File: src/rtl/spi_xfer_sequencer_pkg.sv
// Shared FSM encoding, SPI mode constants and the enable rule for the
// SPI burst sequencer.
package spi_xfer_sequencer_pkg;

  typedef enum logic [2:0] {
    ST_IDLE     = 3'd0,
    ST_LOAD     = 3'd1,
    ST_ARM      = 3'd2,
    ST_WAIT_TIP = 3'd3,
    ST_XFER     = 3'd4,
    ST_GAP      = 3'd5,
    ST_DONE     = 3'd6,
    ST_ABORT    = 3'd7
  } state_t;

  localparam logic [1:0] SPI_MODE_RUN  = 2'b00;
  localparam logic [1:0] SPI_MODE_WAIT = 2'b01;

  function automatic logic spi_enabled(input logic       mstr,
                                       input logic       spiswai,
                                       input logic [1:0] mode);
    return mstr && !spiswai && (mode == SPI_MODE_RUN || mode == SPI_MODE_WAIT);
  endfunction

endpackage

File: src/rtl/spi_xfer_sequencer.sv
// Multi-byte SPI master burst sequencer: pops TX bytes, pulses send_data per
// byte, captures RX bytes, spaces bytes by a gap and reports done/abort.
module spi_xfer_sequencer
  import spi_xfer_sequencer_pkg::*;
#(
  parameter int DATA_W      = 8,
  parameter int LEN_W       = 8,
  parameter int GAP_CYCLES  = 2,
  parameter int TIP_TIMEOUT = 16
) (
  input  logic              PCLK,
  input  logic              PRESETn,
  input  logic              mstr,
  input  logic              spiswai,
  input  logic [1:0]        spi_mode,
  input  logic              start,
  input  logic [LEN_W-1:0]  burst_len,
  input  logic              tx_valid,
  input  logic [DATA_W-1:0] tx_data,
  output logic              tx_ready,
  output logic              send_data,
  output logic [DATA_W-1:0] data_mosi,
  input  logic              tip,
  input  logic              receive_data,
  input  logic [DATA_W-1:0] miso_data,
  output logic              rx_valid,
  output logic [DATA_W-1:0] rx_data,
  output logic              busy,
  output logic              done,
  output logic              abort_err
);

  localparam int TO_W  = $clog2(TIP_TIMEOUT);
  localparam int GAP_W = (GAP_CYCLES > 1) ? $clog2(GAP_CYCLES) : 1;
  localparam logic [TO_W-1:0]  TO_LAST  = TO_W'(TIP_TIMEOUT - 1);
  localparam logic [GAP_W-1:0] GAP_LAST = GAP_W'(GAP_CYCLES - 1);

  state_t              r_state;
  state_t              w_state_nx;
  logic [LEN_W-1:0]    r_rem;
  logic [GAP_W-1:0]    r_gap;
  logic [TO_W-1:0]     r_to;
  logic [DATA_W-1:0]   r_mosi;
  logic [DATA_W-1:0]   r_rx_data;
  logic                r_rx_valid;
  logic                r_zero_done;

  logic w_en;
  logic w_start_ok;
  logic w_pop;
  logic w_rx_cap;

  assign w_en       = spi_enabled(mstr, spiswai, spi_mode);
  assign w_start_ok = (r_state == ST_IDLE) && start && w_en;
  assign w_pop      = (r_state == ST_LOAD) && w_en && tx_valid;
  assign w_rx_cap   = (r_state == ST_XFER) && receive_data;

  always_ff @(posedge PCLK or negedge PRESETn) begin
    if (!PRESETn) r_state <= ST_IDLE;
    else          r_state <= w_state_nx;
  end

  always_comb begin
    w_state_nx = r_state;
    case (r_state)
      ST_IDLE:     if (w_start_ok && burst_len != '0) w_state_nx = ST_LOAD;
      ST_LOAD:     if (tx_valid) w_state_nx = ST_ARM;
      ST_ARM:      w_state_nx = ST_WAIT_TIP;
      ST_WAIT_TIP: begin
        if (tip)                  w_state_nx = ST_XFER;
        else if (r_to == TO_LAST) w_state_nx = ST_ABORT;
      end
      ST_XFER:     if (receive_data)
                     w_state_nx = (r_rem == LEN_W'(1)) ? ST_DONE : ST_GAP;
      ST_GAP:      if (!tip && r_gap == GAP_LAST) w_state_nx = ST_LOAD;
      ST_DONE:     w_state_nx = ST_IDLE;
      ST_ABORT:    w_state_nx = ST_IDLE;
      default:     w_state_nx = ST_IDLE;
    endcase
    // Losing enable mid-burst overrides every other transition.
    if (r_state != ST_IDLE && r_state != ST_ABORT && !w_en) w_state_nx = ST_ABORT;
  end

  always_ff @(posedge PCLK or negedge PRESETn) begin
    if (!PRESETn) begin
      r_rem       <= '0;
      r_gap       <= '0;
      r_to        <= '0;
      r_mosi      <= '0;
      r_rx_data   <= '0;
      r_rx_valid  <= 1'b0;
      r_zero_done <= 1'b0;
    end else begin
      r_rx_valid  <= w_rx_cap;
      r_zero_done <= w_start_ok && (burst_len == '0);
      if (w_rx_cap) r_rx_data <= miso_data;
      if (w_pop)    r_mosi    <= tx_data;
      case (r_state)
        ST_IDLE:     if (w_start_ok) r_rem <= burst_len;
        // The ARM cycle is the first cycle of the tip timeout window.
        ST_ARM:      r_to <= TO_W'(1);
        ST_WAIT_TIP: r_to <= r_to + TO_W'(1);
        ST_XFER: begin
          r_gap <= '0;
          if (receive_data && w_en && r_rem != LEN_W'(1)) r_rem <= r_rem - LEN_W'(1);
        end
        ST_GAP:      r_gap <= tip ? '0 : r_gap + GAP_W'(1);
        ST_ABORT:    r_rem <= '0;
        default:     ;
      endcase
    end
  end

  assign tx_ready  = (r_state == ST_LOAD) && w_en;
  assign send_data = (r_state == ST_ARM) && w_en;
  assign data_mosi = r_mosi;
  assign rx_valid  = r_rx_valid;
  assign rx_data   = r_rx_data;
  assign busy      = (r_state != ST_IDLE);
  assign done      = (r_state == ST_DONE) || r_zero_done;
  assign abort_err = (r_state == ST_ABORT);

endmodule

File: config.mk
export PLATFORM = asap7
export DESIGN_NAME = spi_xfer_sequencer
export DESIGN_NICKNAME = d
export VERILOG_FILES = /design/src/rtl/spi_xfer_sequencer_pkg.sv /design/src/rtl/spi_xfer_sequencer.sv
export SDC_FILE = /design/constraint.sdc
export NUM_CORES = 1
export LEC_CHECK = 0
export BUFFER_PORTS_ARGS = -buffer_cell BUFx2_ASAP7_75t_R
export CAP_MARGIN = 20
export CORE_UTILIZATION = 40
export CORNER = TC
export CTS_CLUSTER_SIZE = 20
export DETAILED_ROUTE_END_ITERATION = 12
export GPL_TIMING_DRIVEN = 0
export PLACE_DENSITY_LB_ADDON = 0.15
export SLEW_MARGIN = 30
export SYNTH_ARGS = -nofsm -noshare
export SYNTH_HDL_FRONTEND = slang
export SYNTH_SLANG_ARGS = --single-unit
File: constraint.sdc
# times in ps, capacitances in fF
create_clock -name PCLK -period 289 [get_ports PCLK]
set_input_delay 57.8 -clock PCLK [delete_from_list [all_inputs] [get_ports PCLK]]
set_output_delay 57.8 -clock PCLK [all_outputs]
set_load 1 [all_outputs]
Word-level counts from Yosys, hierarchy flattened
Cells that the tools add are included.
{"block": "totals", "word_cells": 76, "input_bits": 34, "regBits": 34}
{"block": "classes", "n_reduce_logical": 31, "add_sub_neg": 3, "eq_ne": 19, "n_mux": 15}
{"op": "$pmux 8 s3", "n": 1}
{"op": "$mux 3", "n": 7}
{"op": "$pmux 3 s7", "n": 1}
{"op": "$mux 8", "n": 2}
{"op": "$logic_and 1x1->1", "n": 15}
{"op": "$eq 3x3->1 const B", "n": 4}
{"op": "$eq 8x1->1 const B", "n": 1}
{"op": "$logic_not 8->1", "n": 1}
{"op": "$ne 8x1->1 const B", "n": 1}
{"op": "$pmux 4 s2", "n": 1}
{"op": "$reduce_bool 8->1", "n": 1}
{"op": "$sub 8x1->8 const B", "n": 1}
{"op": "$eq 3x2->1 const B", "n": 2}
{"op": "$ne 3x2->1 const B", "n": 2}
{"op": "$ne 3x3->1 const B", "n": 2}
{"op": "$reduce_bool 3->1", "n": 2}
{"op": "$reduce_and 5->1", "n": 1}
{"op": "$add 4x1->4 const B", "n": 1}
{"op": "$eq 4x4->1 const B", "n": 1}
{"op": "$ne 4x4->1 const B", "n": 1}
{"op": "$reduce_bool 2->1", "n": 2}
{"op": "$eq 3x1->1 const B", "n": 1}
{"op": "$logic_not 1->1", "n": 3}
{"op": "$logic_not 3->1", "n": 1}
{"op": "12 further kinds", "n": 13}

Logic depth before layout (Yosys ltp)
Gate-level depths: netlist of the first run.
{"block": "logic_depth", "depth_word": 8, "ltp_mapped": 7}

Worst setup path before layout of the first run
Ideal clock, no wire load.
{"block": "synth_timing", "kind": "flip-flop to flip-flop", "startpoint": "register r_state[1]", "endpoint": "register r_state[1]", "slack_ps": 41.3, "path_buffers": 1, "required_time_ps": 270.2, "synth_period_minus_slack_ps": 247.7, "arrival_time_ps": 228.9, "stages_incl_launch_ff": 7, "setup_ps": 18.8, "path_cell_list": "DFFASRHQNx1 BUFx3 INVx1 AND4x1 OAI22x1 NAND3x1 OA21x2"}
{"block": "synth_between", "elab_chain_len": 6, "elab_cells_between_ends": 24, "cone_classes": "13 x eq/ne; 2 x mux; 9 x reduce/logical"}
{"element": "start, declared", "line_no": "spi_xfer_sequencer.sv:38", "source": "state_t r_state;"}
{"element": "start signal, assigned", "line_no": "spi_xfer_sequencer.sv:60", "source": "else r_state <= w_state_nx;"}
{"element": "$logic_not 3->1", "line_no": "spi_xfer_sequencer.sv:54, spi_xfer_sequencer.sv:65"}
{"element": "$logic_and 1x1->1 (2 in series)", "line_no": "spi_xfer_sequencer.sv:54", "source": "assign w_start_ok = (r_state == ST_IDLE) && start && w_en;"}
{"element": "$logic_and 1x1->1", "line_no": "spi_xfer_sequencer.sv:66", "source": "ST_IDLE: if (w_start_ok && burst_len != '0) w_state_nx = ST_LOAD;"}
{"element": "$ne 3x1->1 (no source line)"}
{"element": "$reduce_and 5->1 (no source line)"}
Several ways; a longest one is shown, not always the timed one.
A chain may end at the register's enable or synchronous reset.

Final worst setup path of the first run
{"block": "layout_timing", "startpoint": "register r_state[1]", "endpoint": "output tx_ready"}
{"block": "layout_between", "elab_chain_len": 2}
{"element": "$eq 3x1->1", "line_no": "spi_xfer_sequencer.sv:114", "source": "assign tx_ready = (r_state == ST_LOAD) && w_en;"}
{"element": "$logic_and 1x1->1", "line_no": "spi_xfer_sequencer.sv:114"}
{"element": "end, declared", "line_no": "spi_xfer_sequencer.sv:20", "source": "output logic tx_ready,"}
No other way between the ends.

==> out/qor.yml, run 1 <==
cts:
  h-tree-depth: 2
  root_buffer: "BUFx2"
  cts_tree: "done"
  ctsHoldBuffers: 0
  cts_buffers: 5
  clk_latency_ps: 51
  clock_path_buffers: 2
  numClockSinks: 34
  clkTransAtPathRegs_ps: 30
power:
  clockPowerShare: 0.108
  switchingPower_mw: 0.3266
  internal_power_mw: 0.5328
  combPwrFrac: 0.580
  p_total_mw: 0.8594
  leakagePower_nw: 28.82
  seq_power_share: 0.311
  ir_drop_v: 0.004860
  netSwitchingFraction: 0.3800
  power_density_nw_per_um2: 21590
global_routing:
  grt_use_total: 0.06892
  grt_max_degree: 35
  grt_pass1_wl_um: 1013
  grt_remaining_overflow: 0
  grt_pass1_vias: 2278
logic_synthesis:
  ys_seq_elements: 34
  syn-cell-area_um2: 29.74
  ys_types: 36
  syn_inst: 215
  yosys_warnings: 1
  avgSynthCellArea_um2: 0.1383
  ys.flop_type: "DFFASRHQNx1"
  ys_seq_area_frac: 0.4333
  synthArstFlopShare: 1.000
route:
  first_pass_iters: 4
  dr_total_vias: 2377
  dr_wl_m4_um: 72
  wl_m2_um: 244
  top_layer: "M5"
  dr_wl_m3_um: 298
  ant_nets: 0
  viasPerCell: 6.174
  drtIter0Drc: 55
  drt-total-wl_um: 636
  drc: 0
  avgRoutedWirePerCell_um: 1.652
timing:
  worstMarginPinSlew_ps: 150.5
  min_period_ps: 288.0
  slew_headroom: 0.5296
  setup-tns-final_ps: 0
  fin_crit_sh: 0.9964
  grt_setup_unrepaired: "true"
  skew_ps: 4.837
  slew_violations: 0
  fmax_mhz: 3473
  setup_viol: 0
  hold_viol: 0
setup_path:
  slowest_stage: "DFFASRHQNx1"
  crit_chain: "BUFx3 > AND2x4 > AND4x2 > BUFx6f"
  arrival_ps: 230
  cp_top_family: "flip-flops"
  worstSetupPathType: "flip-flop to output pin"
  path_max_fanout: 3
  crit_path_start_kind: "flip-flop"
  cp_num_buf_inv: 2
  critPathMaxStageDelay_ps: 71
  worstPathRequired_ps: 231
  cp-end-kind: "output pin"
finish:
  n_fill_cell: 421
  syn_to_final_growth_pct: 33.82
  post-route-cell-area_um2: 39.80
  layout-drive-gt1-share: 0.3901
  nNetsFinal: 356
  final_cell_mix: "BUFx2, DFFASRHQNx1, TIEHIx1"
  layout_commonest_cell: "BUFx2"
  antenna_cells: 0
floorplan:
  rows: 31
  fp.coreArea_um2: 71.86
  die-height_um: 10.62
  initial_core_util: 0.4139
  die_w_um: 10.62
  dieArea_um2: 112.8
  ios: 56
run_status:
  status: "complete, no violations"
placement:
  place_hpwl_um: 456.8
  portBuffers: 53
  postPlaceCellArea_um2: 36.86
  routabilityCongestion: 0.5083
run:
  cap_violations: 0
worst_hold_path:
  hold_class: "input pin to flip-flop"
[sequential cells by signal, summed over array words and instances (netlist names)]
register,flops
data_mosi,8
r_gap,1
r_rem,8
r_state,3
r_to,4
r_zero_done,1
rx_data,8
rx_valid,1
[layout make-up]
| type | count | area, um2 | share of cell area |
|---|---|---|---|
| Inverter | 36 | 1.706 | 0.04286 |
| Timing Repair Buffer | 68 | 5.584 | 0.1403 |
| Tap cell | 62 | 1.808 | 0.04542 |
| Multi-Input combinational cell | 133 | 14.45 | 0.3630 |
| Tie cell | 34 | 1.487 | 0.03736 |
| Buffer | 10 | 1.064 | 0.02674 |
| Clock buffer | 8 | 0.8165 | 0.02051 |
| Sequential cell | 34 | 12.89 | 0.3238 |
[per-layer routing]
layer | vias to the layer above | track usage
M6 | 0 | 0
M1 | 920 | -
M3 | 141 | 0.1328
M7 | - | 0
M5 | 0 | 0.02076
M4 | 22 | 0.03012
M2 | 1294 | 0.1538
[synth_stat cells, drive strengths merged, types with 2 or more instances]
| library cell | number | share of area |
|---|---|---|
| OAI21 | 8 | 0.031 |
| BUF | 11 | 0.037 |
| AOI21 | 3 | 0.012 |
| AO221 | 3 | 0.015 |
| XNOR2 | 2 | 0.011 |
| OAI22 | 2 | 0.0098 |
| OR5 | 2 | 0.0078 |
| NAND3 | 2 | 0.011 |
| AO32 | 4 | 0.016 |
| OR4 | 2 | 0.0069 |
| NOR2 | 11 | 0.032 |
| OR3 | 7 | 0.021 |
| AND3 | 14 | 0.045 |
| AND5 | 3 | 0.018 |
| AND2 | 9 | 0.026 |
| DFFASRHQN | 34 | 0.43 |
| AO21 | 23 | 0.068 |
| OA21 | 11 | 0.038 |
| NAND2 | 10 | 0.029 |
| AO22 | 6 | 0.028 |
| AND4 | 7 | 0.025 |
| INV | 36 | 0.055 |
[what timing repair did]
item                                    in CTS  in global routing
endpoints found under the setup margin       2                  4
setup buffers                                4                 11
resized for setup                           10                 14
pin swaps                                    1                  6
[cells by family after synthesis]
kind of cell / count (synthesis) / share of synthesized area
AND/OR/NAND/NOR: 68 / 0.2245
flip-flops: 34 / 0.4333
XOR/XNOR: 2 / 0.01078
AO/OA/AOI/OAI: 63 / 0.2382
buffers and inverters: 47 / 0.09167
other: 1 / 0.001471
[power groups by stage]
stage	logic, mW	clock network, mW	registers, mW
global placement	0.426	0	0.271
detailed placement	0.429	0	0.273
CTS	0.447	0.0952	0.267
global route	0.523	0.0996	0.272
finish	0.499	0.0931	0.268
floorplan	0.347	0	0.266
[through the flow]
step / hold WS, ps / setup slack [ps] / util / cells
after floorplan: 36.64 / 41.30 / - / 248
final: 23.27 / 1.038 / 0.5539 / 385
after CTS: 21.31 / -12.63 / 0.5326 / 375
after detailed placement: 61.12 / 12.49 / 0.5129 / 363
after global routing: 19.65 / -6.854 / 0.5539 / 385
after global placement: 59.45 / 13.47 / 0.5129 / 363
[worst paths after layout]
path / slack [ps] / depth (start not counted) / endpoint / from
setup / recovery: 1 / 4 / tx_ready / r_state[1]
hold reg to reg: 59 / 1 / r_to[3] / r_to[3]
max in group asynchronous: 226 / 1 / r_state[1] / PRESETn
hold / removal: 23 / 2 / rx_data[4] / miso_data[4]
setup reg to reg: 3 / 8 / r_state[1] / r_state[0]
min in group asynchronous: 29 / 1 / r_state[0] / PRESETn
Note: power is estimated with default switching activity, not from simulation.
==> run 2: changes to the inputs <==
ABC_AREA = 1   (was default)
==> run 2 against run 1 <==
Register-to-register slack gained 7 ps. Final cell count grew 9.1%. Sequential share of layout area shrank 2.0 points. Die area grew 6.4%. Flip-flop and latch count is the same. Worst hold slack lost 1.5 ps. Area after synthesis grew 8.0%. Setup slack lost 0.38 ps. Utilization shrank 0.29 points. Final area grew 6.6%. Global-route usage is essentially flat. Sequential power is essentially flat. Largest cell class unchanged.
==> out/qor.yml, run 2 <==
floorplan:
  fp.coreArea_um2: 76.98
  ios: 56
  die-height_um: 10.96
  initial_core_util: 0.4172
  rows: 32
  dieArea_um2: 120.1
  die_w_um: 10.96
placement:
  postPlaceCellArea_um2: 39.22
  portBuffers: 52
  place_hpwl_um: 490.6
  routabilityCongestion: 0.5348
  placedCellCount: 391
route:
  ant_nets: 0
  viasPerCell: 5.874
  drc: 0
  dr_total_vias: 2467
  drtIter0Drc: 33
  first_pass_iters: 3
  drt-total-wl_um: 666
  avgRoutedWirePerCell_um: 1.586
logic_synthesis:
  synthArstFlopShare: 1.000
  synthTopCellsByCount: "INVx1, DFFASRHQNx1, AND3x1"
  yosysTopAreaCellShare: 0.4013
  ys_types: 31
  synth_area_leaders: "DFFASRHQNx1, AND3x1, NAND2x1"
  yosys_warnings: 1
  ys.flop_type: "DFFASRHQNx1"
  synth_top_area_cell: "DFFASRHQNx1"
  ys_seq_area_frac: 0.4013
  avgSynthCellArea_um2: 0.1327
  syn-cell-area_um2: 32.12
  yosysMostFrequentCell: "INVx1"
  syn_inst: 242
  ys_seq_elements: 34
global_routing:
  grt_use_total: 0.06895
  grt_max_degree: 35
  grt_remaining_overflow: 0
  grt_pass1_vias: 2241
  grt_pass1_wl_um: 1061
worst_hold_path:
  hold_class: "input pin to flip-flop"
  hold_start: "burst_len[6]"
  hold_path_end: "r_rem[6]"
  hold_depth: 3
finish:
  n_fill_cell: 448
  antenna_cells: 0
  nNetsFinal: 389
  post-route-cell-area_um2: 42.41
  layout-drive-gt1-share: 0.3567
  syn_to_final_growth_pct: 32.05
  multi_input_area_um2: 16.46
  layout_commonest_cell: "BUFx2"
  final_cell_mix: "BUFx2, INVx1, DFFASRHQNx1, TIEHIx1"
  register_area_um2: 12.89
  final_cells: 420
setup_path:
  cpMostUsedCell: "BUFx6f"
  cp-end-kind: "output pin"
  path_max_fanout: 5
  cp_top_family: "buffers and inverters"
  cp_num_buf_inv: 4
  crit_path_start_kind: "flip-flop"
  ff2ff_setup_slack_ps: 10
  slowest_stage: "DFFASRHQNx1"
  critPathMaxStageDelay_ps: 66
  worstSetupPathType: "flip-flop to output pin"
  crit_chain: "BUFx6f > BUFx12f > NAND2x2 > NOR2x2 > INVx3 > BUFx6f"
  r2r_cells: 10
  arrival_ps: 231
  r2r_start: "r_state[0]"
  reg2reg_to: "r_rem[1]"
  worstPathRequired_ps: 231
cts:
  clock_path_buffers: 2
  h-tree-depth: 2
  ctsHoldBuffers: 0
  cts_buffers: 5
  numClockSinks: 34
  cts_tree: "done"
  clk_latency_ps: 54
  root_buffer: "BUFx2"
  clkTransAtPathRegs_ps: 37
power:
  seq_power_share: 0.294
  clockPowerShare: 0.085
  leakagePower_nw: 31.75
  power_density_nw_per_um2: 21220
  switchingPower_mw: 0.3782
  combPwrFrac: 0.620
  netSwitchingFraction: 0.4202
  ir_drop_v: 0.004601
  internal_power_mw: 0.5218
run_status:
  status: "complete, no violations"
timing:
  skew_ps: 4.624
  grt_setup_unrepaired: "true"
  fin_crit_sh: 0.9977
  setup_viol: 0
  slew_violations: 0
  min_period_ps: 288.3
  slew_headroom: 0.5207
  worstMarginPinSlew_ps: 153.4
  hold_viol: 0
  fmax_mhz: 3468
run:
  cap_violations: 0
## run 2: how the worst max path moves through the flow
stage | start | end | slack [ps] | depth (start not counted)
4_1_cts | r_state[0] | busy | -5 | 6
6_report | r_state[0] | busy | 0.7 | 6
3_3_place_gp | r_state[0] | r_rem[7] | 7 | 9
5_1_grt | r_state[0] | busy | -7 | 6
3_5_place_dp | r_state[0] | r_rem[6] | 3 | 9
2_1_floorplan | r_rem[2] | r_rem[1] | 21 | 8
## run 2: layout make-up
cell class / count / area share
inverter: 43 / 0.04675
timing repair buffer: 74 / 0.1437
clock buffer: 5 / 0.008594
sequential: 34 / 0.3039
multi-input combinational: 155 / 0.3881
buffer: 8 / 0.02406
tie: 34 / 0.03506
tap: 64 / 0.04400
clock inverter: 3 / 0.005844
## run 2: worst min-delay path, cell delays in order
cell     delay (ps)
BUFx2            17
AOI22x1          12
OAI21x1          10
## run 2: stage by stage
| step | hold slack (ps) | power, mW | worst slack [ps] | util | TNS, ps |
|---|---|---|---|---|---|
| 2_1_floorplan | 36.64 | 0.6666 | 21.36 | - | 0 |
| 3_3_place_gp | 66.96 | 0.7550 | 6.576 | 0.5095 | 0 |
| 3_5_place_dp | 67.59 | 0.7585 | 3.120 | 0.5095 | 0 |
| 4_1_cts | 20.35 | 0.8572 | -4.945 | 0.5290 | -7.957 |
| 5_1_grt | 17.49 | 0.9390 | -6.904 | 0.5509 | -7.285 |
| 6_report | 21.80 | 0.9000 | 0.6590 | 0.5509 | 0 |
## run 2: power by group through the flow
stage                     Combinational (mW)  Clock, mW  Sequential [mW]
final                                  0.558     0.0766            0.265
after global routing                   0.585     0.0835            0.270
after CTS                              0.512     0.0779            0.267
after detailed placement               0.486          0            0.272
after global placement                 0.483          0            0.272
after floorplan                        0.399          0            0.267
## run 2: kinds of logic after synthesis
logic type | after synthesis | synth area share
flops | 34 | 0.4013
compound gates | 52 | 0.1693
simple gates | 99 | 0.3123
xor+xnor | 4 | 0.01997
other cells | 1 | 0.001362
buf+inv | 52 | 0.09578
## run 2: what timing repair did
| item | 4_1_cts | 5_1_grt |
|---|---|---|
| pin swaps | 3 | 5 |
| setup buffers | 4 | 18 |
| endpoints found under the setup margin | 2 | 9 |
| cloned | 0 | 0 |
| endpoints found under the hold margin | 0 | 0 |
| resized for setup | 15 | 2 |
## run 2: routing by layer
layer	up-vias	routed length [um]	GRT usage
M7	-	0	0
M6	0	0	0
M5	0	28	0.02484
M4	28	57	0.02193
M3	125	293	0.1210
M2	1347	286	0.1722
M1	967	-	-
